## config.mk

```make
export PLATFORM = asap7
export DESIGN_NAME = punc_controller
export DESIGN_NICKNAME = d
export VERILOG_FILES = /design/src/rtl/punc_controller.sv
export SDC_FILE = /design/constraint.sdc
export NUM_CORES = 1
export LEC_CHECK = 0
export BUFFER_PORTS_ARGS = -buffer_cell BUFx2_ASAP7_75t_R
export CORE_MARGIN = 1
export CORE_UTILIZATION = 45
export CORNER = BC
export DETAILED_ROUTE_END_ITERATION = 16
export PLACE_DENSITY = 0.89
export SLEW_MARGIN = 20
export SYNTH_ARGS = -nofsm -noshare
export SYNTH_HDL_FRONTEND = slang
export SYNTH_SLANG_ARGS = --single-unit
```

## constraint.sdc

```tcl
# times in ps, capacitances in fF
create_clock -name clk -period 400 [get_ports clk]
set_input_delay 20 -clock clk [delete_from_list [all_inputs] [get_ports clk]]
set_output_delay 20 -clock clk [all_outputs]
set_load 1 [all_outputs]
```

## src/rtl/punc_controller.sv

```systemverilog
// Multi-cycle fetch/decode/execute control FSM for the PUnC LC3 datapath.
// Optional: define PUNC_ILLEGAL_HALT_EN to halt on RTI (1000) and reserved (1101) opcodes.
module punc_controller (
  input  logic        clk,
  input  logic        rst,
  input  logic [15:0] ir,
  input  logic        N,
  input  logic        Z,
  input  logic        P,
  output logic        PC_ld_register,
  output logic        PC_ld_offset,
  output logic        PC_clr,
  output logic        PC_inc,
  output logic        IR_ld,
  output logic [2:0]  readCtrAddr,
  output logic [15:0] ctrAddr,
  output logic        immSelect,
  output logic [15:0] immValue,
  output logic [2:0]  regFile_r_addr_0,
  output logic [2:0]  regFile_r_addr_1,
  output logic [2:0]  regFile_w_addr_0,
  output logic        regFile_w_en,
  output logic [2:0]  selectALU,
  output logic        modCond,
  output logic [2:0]  W_dataSelect_RF,
  output logic [15:0] LOAD_offset,
  output logic [15:0] WRITE_offset,
  output logic        memWriteEn,
  output logic [1:0]  W_addrSelect_M,
  output logic        halted
);

  localparam logic [3:0] OpBr   = 4'b0000;
  localparam logic [3:0] OpAdd  = 4'b0001;
  localparam logic [3:0] OpLd   = 4'b0010;
  localparam logic [3:0] OpSt   = 4'b0011;
  localparam logic [3:0] OpJsr  = 4'b0100;
  localparam logic [3:0] OpAnd  = 4'b0101;
  localparam logic [3:0] OpLdr  = 4'b0110;
  localparam logic [3:0] OpStr  = 4'b0111;
  localparam logic [3:0] OpRti  = 4'b1000;
  localparam logic [3:0] OpNot  = 4'b1001;
  localparam logic [3:0] OpLdi  = 4'b1010;
  localparam logic [3:0] OpSti  = 4'b1011;
  localparam logic [3:0] OpJmp  = 4'b1100;
  localparam logic [3:0] OpRes  = 4'b1101;
  localparam logic [3:0] OpLea  = 4'b1110;
  localparam logic [3:0] OpTrap = 4'b1111;

  typedef enum logic [2:0] {StReset, StFetch, StDecode, StExec1, StExec2, StHalt} state_e;

  state_e      state_q, state_d;
  logic        ldi_pass_q, ldi_pass_d;
  logic [3:0]  op;
  logic [15:0] sext5, sext6, sext9, sext11;
  logic        ld_reg, ld_off, inc, irld, wen, mwe, modc;

  assign op     = ir[15:12];
  assign sext5  = {{11{ir[4]}}, ir[4:0]};
  assign sext6  = {{10{ir[5]}}, ir[5:0]};
  assign sext9  = {{7{ir[8]}}, ir[8:0]};
  assign sext11 = {{5{ir[10]}}, ir[10:0]};

  always_ff @(posedge clk) begin
    if (!rst) begin
      state_q    <= StReset;
      ldi_pass_q <= 1'b0;
    end else begin
      state_q    <= state_d;
      ldi_pass_q <= ldi_pass_d;
    end
  end

  always_comb begin
    state_d    = state_q;
    ldi_pass_d = 1'b0;
    unique case (state_q)
      StReset:  state_d = StFetch;
      StFetch:  state_d = StDecode;
      StDecode: state_d = StExec1;
      StExec1: begin
        case (op)
          OpJsr, OpLd, OpLdr, OpLdi, OpSt, OpStr, OpSti: state_d = StExec2;
          OpTrap: state_d = StHalt;
`ifdef PUNC_ILLEGAL_HALT_EN
          OpRti, OpRes: state_d = StHalt;
`else
          OpRti, OpRes: state_d = StFetch;
`endif
          default: state_d = StFetch;
        endcase
      end
      StExec2: begin
        // LDI needs a second EXEC2 pass: first the pointer read, then the write-back.
        if (op == OpLdi && !ldi_pass_q) begin
          state_d    = StExec2;
          ldi_pass_d = 1'b1;
        end else begin
          state_d = StFetch;
        end
      end
      StHalt:  state_d = StHalt;
      default: state_d = StReset;
    endcase
  end

  always_comb begin
    ld_reg           = 1'b0;
    ld_off           = 1'b0;
    inc              = 1'b0;
    irld             = 1'b0;
    wen              = 1'b0;
    mwe              = 1'b0;
    modc             = 1'b0;
    PC_clr           = 1'b0;
    readCtrAddr      = 3'd0;
    immSelect        = 1'b0;
    immValue         = (state_q == StReset) ? 16'h0000 : sext5;
    regFile_r_addr_0 = 3'd0;
    regFile_r_addr_1 = 3'd0;
    regFile_w_addr_0 = 3'd0;
    selectALU        = 3'd0;
    W_dataSelect_RF  = 3'd0;
    LOAD_offset      = 16'h0000;
    WRITE_offset     = 16'h0000;
    W_addrSelect_M   = 2'd0;
    halted           = 1'b0;
    unique case (state_q)
      StReset:  PC_clr = 1'b1;
      StFetch:  readCtrAddr = 3'd0;
      StDecode: begin
        irld = 1'b1;
        inc  = 1'b1;
      end
      StExec1: begin
        case (op)
          OpAdd, OpAnd, OpNot: begin
            regFile_r_addr_0 = ir[8:6];
            regFile_r_addr_1 = ir[2:0];
            immSelect        = (op != OpNot) & ir[5];
            selectALU        = (op == OpAdd) ? 3'd0 : (op == OpAnd) ? 3'd1 : 3'd2;
            regFile_w_addr_0 = ir[11:9];
            wen              = 1'b1;
            modc             = 1'b1;
          end
          OpBr: begin
            WRITE_offset = sext9;
            ld_off       = (ir[11] & N) | (ir[10] & Z) | (ir[9] & P);
          end
          OpJmp: begin
            regFile_r_addr_0 = ir[8:6];
            ld_reg           = 1'b1;
          end
          OpJsr: begin
            regFile_w_addr_0 = 3'd7;
            wen              = 1'b1;
            W_dataSelect_RF  = 3'd2;
          end
          OpLd, OpLdi: begin
            readCtrAddr      = 3'd2;
            LOAD_offset      = sext9;
            regFile_r_addr_0 = ir[8:6];
          end
          OpLdr: begin
            readCtrAddr      = 3'd4;
            LOAD_offset      = sext6;
            regFile_r_addr_0 = ir[8:6];
          end
          OpLea: begin
            regFile_w_addr_0 = ir[11:9];
            wen              = 1'b1;
            W_dataSelect_RF  = 3'd3;
            LOAD_offset      = sext9;
          end
          OpSt: begin
            regFile_r_addr_0 = ir[11:9];
            selectALU        = 3'd4;
            W_addrSelect_M   = 2'd0;
            WRITE_offset     = sext9;
          end
          OpStr: begin
            // Base register drives rf0 while the write address is captured.
            regFile_r_addr_0 = ir[8:6];
            selectALU        = 3'd4;
            W_addrSelect_M   = 2'd1;
            WRITE_offset     = sext6;
          end
          OpSti: begin
            regFile_r_addr_0 = ir[11:9];
            selectALU        = 3'd4;
            readCtrAddr      = 3'd2;
            LOAD_offset      = sext9;
          end
          default: ;
        endcase
      end
      StExec2: begin
        case (op)
          OpJsr: begin
            if (ir[11]) begin
              ld_off       = 1'b1;
              WRITE_offset = sext11;
            end else begin
              ld_reg           = 1'b1;
              regFile_r_addr_0 = ir[8:6];
            end
          end
          OpLd, OpLdr: begin
            regFile_w_addr_0 = ir[11:9];
            wen              = 1'b1;
            W_dataSelect_RF  = 3'd1;
          end
          OpLdi: begin
            if (!ldi_pass_q) begin
              readCtrAddr = 3'd3;
            end else begin
              regFile_w_addr_0 = ir[11:9];
              wen              = 1'b1;
              W_dataSelect_RF  = 3'd1;
            end
          end
          OpSt, OpStr, OpSti: begin
            regFile_r_addr_0 = ir[11:9];
            selectALU        = 3'd4;
            mwe              = 1'b1;
            W_addrSelect_M   = (op == OpSti) ? 2'd2 : 2'd3;
          end
          default: ;
        endcase
      end
      StHalt:  halted = 1'b1;
      default: ;
    endcase
  end

  // Commit strobes are masked while reset is held so an aborted instruction leaves no trace.
  assign PC_ld_register = ld_reg & rst;
  assign PC_ld_offset   = ld_off & rst;
  assign PC_inc         = inc & rst;
  assign IR_ld          = irld & rst;
  assign regFile_w_en   = wen & rst;
  assign memWriteEn     = mwe & rst;
  assign modCond        = modc & rst;
  assign ctrAddr        = 16'h0000;

endmodule

```

Yosys cells after proc, flatten, opt, wreduce, memory -nomap -nowiden
Memory sizes are Yosys's and may differ from the RTL's.
Index checks and enable logic that the tools add are counted.
{"block": "op_classes", "bitwise": 12, "n_mux": 58, "eq_ne": 18, "n_reduce_logical": 15}
{"operator": "16-bit one-hot mux with 2 select lines", "n": 3}
{"operator": "16-bit two-way mux", "n": 4}
{"operator": "3-bit one-hot mux with 2 select lines", "n": 10}
{"operator": "1-bit two-way mux", "n": 21}
{"operator": "4-bit equality test, second input constant", "n": 5}
{"operator": "3-bit two-way mux", "n": 6}
{"operator": "3-bit one-hot mux with 6 select lines", "n": 1}
{"operator": "4-bit by 3-bit equality test with 1-bit output, second input constant", "n": 4}
{"operator": "2-bit one-hot mux with 2 select lines", "n": 3}
{"operator": "1-bit AND", "n": 10}
{"operator": "2-bit two-way mux", "n": 5}
{"operator": "1-bit one-hot mux with 2 select lines", "n": 5}
{"operator": "3-bit OR reduction", "n": 3}
{"operator": "4-bit by 2-bit equality test with 1-bit output, second input constant", "n": 2}
{"operator": "4-bit OR reduction", "n": 2}
{"operator": "8-bit OR reduction", "n": 1}
{"operator": "3-bit by 2-bit equality test with 1-bit output, second input constant", "n": 2}
{"operator": "3-bit equality test, second input constant", "n": 2}
{"operator": "2-bit OR reduction", "n": 3}
{"operator": "5-bit OR reduction", "n": 1}
{"operator": "4-bit by 1-bit equality test with 1-bit output, second input constant", "n": 1}
{"operator": "4-bit zero test", "n": 1}
{"operator": "4-bit inequality test, second input constant", "n": 1}
{"operator": "3-bit by 1-bit equality test with 1-bit output, second input constant", "n": 1}
{"operator": "other kinds (5)", "n": 6}
{"block": "totals", "input_bits": 21, "ff_bits": 4, "elab_cells": 106, "mem_count": 1, "mem_bits_ro": 32, "output_inout_bits": 94}
{"memory": "(name not given)", "depth": 16, "word_bits": 2, "rd": 1, "rd_ports_with_merged_regs": 0, "write_ports": 0, "line": "82", "text": "case (op)"}

Depth between registers and ports, before layout
Gate-level depths: netlist of the first run.
{"block": "logic_depth", "depth_word": 6, "mapped_depth": 7, "mapped_depth_nobuf": 4}

Least setup slack after synthesis of the first run
No wires, ideal clock.
{"block": "synth_timing", "kind": "register -> output", "startpoint": "register state_q[0]", "endpoint": "output port LOAD_offset[10]", "arrival_time_ps": 157.4, "stages_incl_launch_ff": 6, "slack_ps": 222.6, "required_ps": 380.0, "path_buffers": 2, "cell_sequence": "DFFHQNx1 -> INVx1 -> AND3x1 -> BUFx2 -> OA21x2 -> BUFx2"}
{"block": "synth_via", "elab_chain_len": 2}
{"item": "start: declaration", "line": "52", "text": "state_e state_q, state_d;"}
{"item": "start signal: assignment", "line": "66", "text": "state_q <= StReset;"}
{"item": "start signal: assignment", "line": "69", "text": "state_q <= state_d;"}
{"item": "3-bit by 2-bit equality test with 1-bit output", "line": "128", "text": "unique case (state_q)"}
{"item": "16-bit two-way mux", "line": "128"}
{"item": "end: declaration", "line": "26", "text": "output logic [15:0] LOAD_offset,"}
Every way passes these cells.

Worst setup path after layout of the first run
{"block": "layout_timing", "startpoint": "register state_q[0]", "endpoint": "output port LOAD_offset[4]"}
Same word-level chain as after synthesis.

==> results.json, run 1 <==
{
  "fin_tns_setup_ps": 0,
  "p_leak_nw": 15.6,
  "antennaDiodeCount": 0,
  "endpoint_kind": "primary output",
  "worstSetupPathType": "reg -> out",
  "clock_latency_ps": 25,
  "cts_tree": "done",
  "clock-sinks": 4,
  "async_reset_ff_share_pct": 0,
  "dieHeight_um": 8.29,
  "setup_viol": 0,
  "fin_crit_sh_pct": 64.3,
  "worst_pin_slew_ps": 109,
  "gr-total-overflow": 0,
  "critPathArrivalTime_ps": 237,
  "slew_viol_final": 0,
  "cp_max_fo": 24,
  "synth_cell_types": 33,
  "vias_per_cell": 6.56,
  "powerDensity_mw_per_mm2": 3850,
  "rows": 23,
  "post_cts_resized": 0,
  "synthesis.instances": 177,
  "ys_seq_area_share_pct": 6.54,
  "h-tree-depth": 1,
  "synthesis.area_um2": 17.8,
  "design_area_um2": 22.7,
  "ant_nets": 0,
  "die_w_um": 8.29,
  "grt_pass1_wl_um": 778,
  "fmax_ghz": 3.89,
  "cts_made_buffers": 3,
  "cts.path.max_buffers": 2,
  "mostFrequentLayoutCells": "BUFx2, AND3x1, OA21x2, TIELOx1, AND2x2",
  "ir_drop_v": 0.000992,
  "drive_gt1_share_pct": 65.8,
  "final_common_cell": "BUFx2",
  "dp_hpwl_um": 419,
  "worstPathRequired_ps": 380,
  "skew_ps": 0.845,
  "rsz0062_at_grt": "no",
  "die_area_um2": 68.8,
  "period_minus_slack_ps": 257,
  "path_clk_slew_ps": 7,
  "wl_m4_um": 94,
  "drc_errors": 0,
  "start_kind": "flop",
  "gp_congestion": 0.512,
  "holdBufCountCts": 0,
  "route.m3.wl_um": 209,
  "start_util_pct": 45.8,
  "hold_viol": 0,
  "drtIter0Drc": 56,
  "vias": 1875,
  "syn_area_per_cell_um2": 0.101,
  "area_delta_synth_final_pct": 27.6,
  "finalNetCount": 263,
  "postCtsSetupRepairBufs": 0,
  "ios": 115,
  "maxCapViolCount": 0,
  "dpl_cell_area_um2": 22.5,
  "max-slew-margin-rel_pct": 65.9,
  "first_global_vias": 1726,
  "wirelength_m2_um": 153,
  "drt-wirelength-per-cell_um": 1.74,
  "grt_usage_pct": 8.56,
  "yosysWarnings": 1,
  "yosys_register_bits": 4,
  "wirelength_um": 498,
  "hp-class": "in -> reg",
  "dr.pass1.iters": 3,
  "status": "finished, final reports clean",
  "synth_ff_type": "DFFHQNx1",
  "core_um2": 38.9,
  "grt_max_degree": 25,
  "port_buffers": 97,
  "clockRootBuffer": "BUFx2"
}
critical path: stages, from the launching register on:
cell and delay (ps):
DFFHQNx1 51, INVx1 19, AND3x1 53, OA211x2 56
AND2x2 18, BUFx2 13
cell type report:
type / count / area (um2)
multi-input combinational: 109 / 11.7
timing repair buffer: 97 / 7.07
tap: 46 / 1.34
inverter: 10 / 0.496
tie: 17 / 0.744
clock buffer: 3 / 0.219
fill: 243 / 16.2
sequential: 4 / 1.17
sequential cells by signal, summed over array words and instances (netlist names):
name	flops
ldi_pass_q	1
state_q	3
cells in the mapped netlist (2+ instances only):
| library cell | n | share of area (%) |
|---|---|---|
| BUFx2 | 47 | 19 |
| AND3x1 | 24 | 12 |
| OA21x2 | 22 | 13 |
| AND2x2 | 16 | 7.8 |
| INVx1 | 7 | 1.7 |
| AND4x1 | 6 | 3.4 |
| AO21x1 | 6 | 2.9 |
| AO22x1 | 5 | 3.7 |
| BUFx6f | 5 | 4.1 |
| AO222x2 | 4 | 3.9 |
| DFFHQNx1 | 4 | 6.5 |
| OA211x2 | 4 | 2.6 |
| AO32x1 | 3 | 2.0 |
| AOI211x1 | 3 | 2.9 |
| INVx2 | 2 | 0.65 |
| OR3x1 | 2 | 0.98 |
where the power goes:
group          total (mW)  switching (mW)  internal [mW]
registers          0.0187         0.00189         0.0168
logic              0.0530          0.0274         0.0256
clock network      0.0159         0.00606        0.00986
stage by stage:
stage / util (%) / setup slack [ps] / instances / hold slack (ps) / power, mW
finish: 58.5 / 143 / 286 / 18.8 / 0.0876
floorplan: - / 223 / 193 / 40.9 / 0.0638
global route: 58.5 / 132 / 286 / 18.4 / 0.0916
CTS: 58.5 / 144 / 286 / 19.2 / 0.0877
global placement: 57.9 / 176 / 283 / 45.5 / 0.0715
detailed placement: 57.9 / 170 / 283 / 46.1 / 0.0719
path summary, 6_finish.rpt:
| check | from | end | slack (ps) | depth (start not counted) |
|---|---|---|---|---|
| min reg2reg | state_q[2]$_SDFF_PN0_ | state_q[1]$_SDFF_PN0_ | 49 | 1 |
| min | rst | state_q[1]$_SDFF_PN0_ | 19 | 2 |
| max | state_q[0]$_SDFF_PN0_ | LOAD_offset[4] | 143 | 5 |
| max reg2reg | state_q[0]$_SDFF_PN0_ | state_q[2]$_SDFF_PN0_ | 208 | 4 |
layer usage:
layer | share of wire, % | up-vias | track usage (%)
M4 | 19 | 49 | 4.21
M7 | 0 | - | 0
M3 | 42 | 209 | 16.3
M6 | 0 | 0 | 0
M5 | 8.0 | 0 | 3.91
M1 | - | 709 | -
M2 | 31 | 908 | 17.6
cell families (layout without fill, tap and decap cells):
family	count (synthesis)	after routing	share of synthesized area (%)
compound gates	51	51	34.2
xor+xnor	1	1	0.899
fa+ha+maj	1	1	0.736
buf+inv	63	110	27.6
flops	4	4	6.54
other cells	1	17	0.245
simple gates	56	56	29.8
No activity file was read; power rests on OpenSTA's default activity.
==> run 2: changes to the inputs <==
--- a/config.mk
+++ b/config.mk
@@ -7,10 +7,10 @@
 export LEC_CHECK = 0
 export BUFFER_PORTS_ARGS = -buffer_cell BUFx2_ASAP7_75t_R
 export CORE_MARGIN = 1
-export CORE_UTILIZATION = 45
+export CORE_UTILIZATION = 37
 export CORNER = BC
 export DETAILED_ROUTE_END_ITERATION = 16
-export PLACE_DENSITY = 0.89
+export PLACE_DENSITY = 0.78
 export SLEW_MARGIN = 20
 export SYNTH_ARGS = -nofsm -noshare
 export SYNTH_HDL_FRONTEND = slang
==> constraint.sdc (replaced) <==
# times in ps, capacitances in fF
create_clock -name clk -period 210 [get_ports clk]
set_input_delay 10.5 -clock clk [delete_from_list [all_inputs] [get_ports clk]]
set_output_delay 10.5 -clock clk [all_outputs]
set_load 1 [all_outputs]
==> results.json, run 2 (synthesis results as in run 1) <==
{
  "mostFrequentLayoutCells": "BUFx2, OA21x2, AND3x1, TIELOx1, AND2x2",
  "grt_pass1_wl_um": 776,
  "reg2reg_slack_ps": 43,
  "skew_ps": 0.752,
  "p_leak_nw": 15.9,
  "r2r-start": "state_q[2]$_SDFF_PN0_",
  "cts.path.max_buffers": 2,
  "grt_usage_pct": 7.41,
  "dp_hpwl_um": 435,
  "ff2ff_path_depth": 4,
  "vias_per_cell": 6.33,
  "holdBufCountCts": 0,
  "fin_tns_setup_ps": 0,
  "cp_max_fo": 8,
  "cp_top_family": "simple AND/OR/NAND/NOR gates",
  "wirelength_um": 523,
  "slowest_delay_ps": 49,
  "powerDensity_mw_per_mm2": 7370,
  "finalNetCount": 267,
  "h-tree-depth": 1,
  "max_flop_register": "state_q",
  "final_common_cell": "BUFx2",
  "clock_latency_ps": 25,
  "endpoint_kind": "primary output",
  "cp_slowest_cell": "DFFHQNx1",
  "dr.pass1.iters": 3,
  "fin_worst_hold_slack_ps": 9.62,
  "route.m3.wl_um": 226,
  "worst_pin_slew_ps": 57.2,
  "grt_max_degree": 19,
  "largest_reg_flops": 3,
  "critPathArrivalTime_ps": 190,
  "status": "finished, final reports clean",
  "vias": 1861,
  "area_delta_synth_final_pct": 30.3,
  "wl_m4_um": 91,
  "first_global_vias": 1770,
  "path_clk_slew_ps": 7,
  "start_util_pct": 38.2,
  "worstSetupPathType": "reg -> out",
  "gp_congestion": 0.500,
  "path_cells": "INVx2 -> AND3x2 -> AND3x1 -> AO222x2 -> BUFx2",
  "core_um2": 46.7,
  "postCtsSetupRepairBufs": 0,
  "fmax_ghz": 4.99,
  "dieHeight_um": 8.94,
  "crit_buf_inv": 2,
  "wirelength_m2_um": 171,
  "slew_viol_final": 0,
  "r2r-end": "state_q[2]$_SDFF_PN0_",
  "antennaDiodeCount": 0,
  "die_area_um2": 80.0,
  "holdPathEnd": "state_q[1]$_SDFF_PN0_",
  "drive_gt1_share_pct": 67.2,
  "maxCapViolCount": 0,
  "ir_drop_v": 0.00135,
  "clock-sinks": 4,
  "worstHoldStart": "rst",
  "hold_viol": 0,
  "max-slew-margin-rel_pct": 82.1,
  "ant_nets": 0,
  "gr-total-overflow": 0,
  "drtIter0Drc": 39,
  "fin_crit_sh_pct": 95.5,
  "start_kind": "flop",
  "period_minus_slack_ps": 200,
  "worstPathRequired_ps": 200,
  "drc_errors": 0,
  "hp-class": "in -> reg",
  "rsz0062_at_grt": "no",
  "cts_made_buffers": 3,
  "cts_tree": "done",
  "setup_viol": 0,
  "die_w_um": 8.94,
  "rows": 25,
  "min_path_cells": 2,
  "clockRootBuffer": "BUFx2",
  "ios": 115,
  "top_regs": "state_q x3, ldi_pass_q x1",
  "port_buffers": 97,
  "drt-wirelength-per-cell_um": 1.78
}
-- run 2: cell types whose count changed in the layout (fill, tap and decap cells not counted), sizes merged --
cell  change
BUF       +4
-- run 2: cell type report --
cell class                 count  area [um2]
clock buffer                   3       0.219
multi-input combinational    109        11.7
tap                           50        1.46
sequential                     4        1.17
inverter                      10       0.496
tie                           17       0.744
fill                         283        23.4
timing repair buffer         101        7.42
-- run 2: routing by layer --
layer  global-route usage [%]  part of all wire [%]
M3                       14.5                    43
M4                       3.78                    17
M5                       2.75                   6.5
M6                          0                     0
M7                          0                     0
M2                       15.1                    33
-- run 2: stage by stage --
| stage | area (um2) | power [mW] | setup WS [ps] | cells | utilization, % |
|---|---|---|---|---|---|
| after global placement | 23.0 | 0.140 | 27.4 | 291 | 49.3 |
| after detailed placement | 23.0 | 0.141 | 25.6 | 291 | 49.3 |
| final | 23.2 | 0.171 | 9.53 | 294 | 49.8 |
| after CTS | 23.2 | 0.171 | 4.24 | 294 | 49.8 |
| after global routing | 23.2 | 0.178 | 5.25 | 294 | 49.8 |
| after floorplan | 18.5 | 0.122 | 42.1 | 193 | - |
-- run 2: power breakdown --
group / leakage (nW) / switching [mW] / internal [mW]
clock network: 0.130 / 0.0114 / 0.0188
logic: 15.2 / 0.0556 / 0.0521
registers: 0.648 / 0.00139 / 0.0320
total: 15.9 / 0.0684 / 0.103
-- run 2: worst max path at each step --
stage	startpoint	to	slack, ps	cells past startpoint
2_1_floorplan	state_q[0]$_SDFF_PN0_	LOAD_offset[10]	42	5
3_3_place_gp	state_q[2]$_SDFF_PN0_	LOAD_offset[15]	27	4
3_5_place_dp	state_q[2]$_SDFF_PN0_	LOAD_offset[12]	26	4
4_1_cts	state_q[2]$_SDFF_PN0_	regFile_r_addr_0[2]	4	5
5_1_grt	state_q[2]$_SDFF_PN0_	regFile_r_addr_0[0]	5	5
6_report	state_q[2]$_SDFF_PN0_	regFile_r_addr_0[0]	10	5
-- run 2: timing repair --
| action | 4_1_cts | 5_1_grt |
|---|---|---|
| pin swaps | 0 | 0 |
| cloned | 0 | 0 |
| gates resized for setup | 1 | 1 |
| endpoints found under the setup margin | 14 | 4 |
==> run 3: changes to the inputs <==
--- a/config.mk
+++ b/config.mk
@@ -5,7 +5,7 @@
 export SDC_FILE = /design/constraint.sdc
 export NUM_CORES = 1
 export LEC_CHECK = 0
-export BUFFER_PORTS_ARGS = -buffer_cell BUFx2_ASAP7_75t_R
+export BUFFER_PORTS_ARGS = -buffer_cell BUFx4_ASAP7_75t_R
 export CORE_MARGIN = 1
 export CORE_UTILIZATION = 37
 export CORNER = BC
==> results.json, run 3 (synthesis results as in run 1) <==
{
  "status": "finished, final reports clean",
  "powerDensity_mw_per_mm2": 7310,
  "hold_viol": 0,
  "area_delta_synth_final_pct": 46.0,
  "worstPathRequired_ps": 200,
  "vias": 1829,
  "clockRootBuffer": "BUFx2",
  "period_minus_slack_ps": 202,
  "dr.pass1.iters": 3,
  "clock_latency_ps": 25,
  "critPathArrivalTime_ps": 191,
  "path_cells": "INVx2 -> AND3x2 -> AND3x1 -> AO222x2 -> BUFx4",
  "maxCapViolCount": 0,
  "crit_buf_inv": 2,
  "max_flop_register": "state_q",
  "drc_errors": 0,
  "cts.path.max_buffers": 2,
  "h-tree-depth": 1,
  "final_cells": 293,
  "setup_viol": 0,
  "cts_tree": "done",
  "slowest_delay_ps": 48,
  "dieHeight_um": 8.94,
  "top_regs": "state_q x3, ldi_pass_q x1",
  "fin_crit_sh_pct": 96.0,
  "largest_reg_flops": 3,
  "vias_per_cell": 6.24,
  "endpoint_kind": "primary output",
  "port_buffers": 97,
  "cp_slowest_cell": "DFFHQNx1",
  "fmax_ghz": 4.96,
  "p_total_mw": 0.190,
  "die_area_um2": 80.0,
  "core_um2": 46.7,
  "hp-class": "in -> reg",
  "die_w_um": 8.94,
  "skew_ps": 1.00,
  "finalNetCount": 266,
  "cp_top_family": "simple AND/OR/NAND/NOR gates",
  "clock-sinks": 4,
  "p_leak_nw": 19.4,
  "max-slew-margin-rel_pct": 82.0,
  "final_common_cell": "BUFx4",
  "slew_viol_final": 0,
  "drtIter0Drc": 60,
  "first_global_vias": 1790,
  "fin_worst_hold_slack_ps": 10.1,
  "rsz0062_at_grt": "no",
  "grt_pass1_wl_um": 818,
  "fin_tns_setup_ps": 0,
  "placed_cells": 290,
  "ir_drop_v": 0.00145,
  "gr-total-overflow": 0,
  "start_kind": "flop",
  "worst_pin_slew_ps": 57.6,
  "wirelength_um": 534,
  "design_area_um2": 26.0,
  "ant_nets": 0,
  "cp_max_fo": 8,
  "start_util_pct": 38.2,
  "grt_usage_pct": 7.78,
  "rows": 25,
  "drt-wirelength-per-cell_um": 1.82,
  "dpl_cell_area_um2": 25.8,
  "mostFrequentLayoutCells": "BUFx4, OA21x2, AND3x1, TIELOx1, AND2x2",
  "grt_max_degree": 18,
  "drive_gt1_share_pct": 67.1,
  "worstSetupPathType": "reg -> out",
  "postCtsSetupRepairBufs": 0,
  "ios": 115,
  "dp_hpwl_um": 452,
  "path_clk_slew_ps": 7,
  "cts_made_buffers": 3,
  "gp_congestion": 0.503,
  "antennaDiodeCount": 0
}
run 3: cell types whose count changed in the layout (fill, tap and decap cells not counted):
cell | previous run | this run
BUFx3 | 4 | 2
BUFx6f | 0 | 1
BUFx4 | 0 | 97
BUFx2 | 100 | 3
run 3: what timing repair did:
item	4_1_cts	5_1_grt
gates cloned	0	0
gates resized for setup	1	1
setup endpoints to repair	14	5
hold buffers	0	0
run 3: path summary, 6_finish.rpt:
check | from | to | slack [ps] | depth (start not counted)
worst min register to register | state_q[2]$_SDFF_PN0_ | state_q[1]$_SDFF_PN0_ | 48 | 1
worst max register to register | state_q[2]$_SDFF_PN0_ | state_q[2]$_SDFF_PN0_ | 46 | 4
worst max-delay path | state_q[2]$_SDFF_PN0_ | regFile_r_addr_0[2] | 8 | 5
worst min-delay path | rst | state_q[1]$_SDFF_PN0_ | 10 | 2
run 3: report_power, final:
part           switching [mW]  internal (mW)  leakage, nW
Sequential            0.00136         0.0320        0.648
Combinational          0.0559         0.0710         18.6
Clock                  0.0113         0.0188        0.130
Total                  0.0686          0.122         19.4
run 3: worst register-to-register path, stage by stage, from the launching register on:
cell and delay, ps:
DFFHQNx1 48, INVx2 16, AND3x2 32, AND5x2 36, OA31x2 24
run 3: final cells by class:
type | instances | area, um2
fillers | 291 | 20.6
multi-input cells | 109 | 11.7
repair buffers | 100 | 10.2
well taps | 50 | 1.46
flip-flops and latches | 4 | 1.17
tie cells | 17 | 0.744
inverters | 10 | 0.496
clock buffers | 3 | 0.219
run 3: layer usage:
| layer | wire, um | GRT usage, % | vias up |
|---|---|---|---|
| M6 | 0 | 0 | 0 |
| M7 | 0 | 0 | - |
| M2 | 194 | 16.6 | 917 |
| M5 | 39 | 3.35 | 0 |
| M1 | - | - | 715 |
| M3 | 221 | 14.5 | 151 |
| M4 | 79 | 3.62 | 46 |
run 3: stage by stage:
stage          utilization, %  setup slack [ps]
2_1_floorplan               -              42.1
3_3_place_gp             55.3              26.1
3_5_place_dp             55.3              23.4
4_1_cts                  55.8              2.42
5_1_grt                  55.8              2.00
6_report                 55.8              8.32
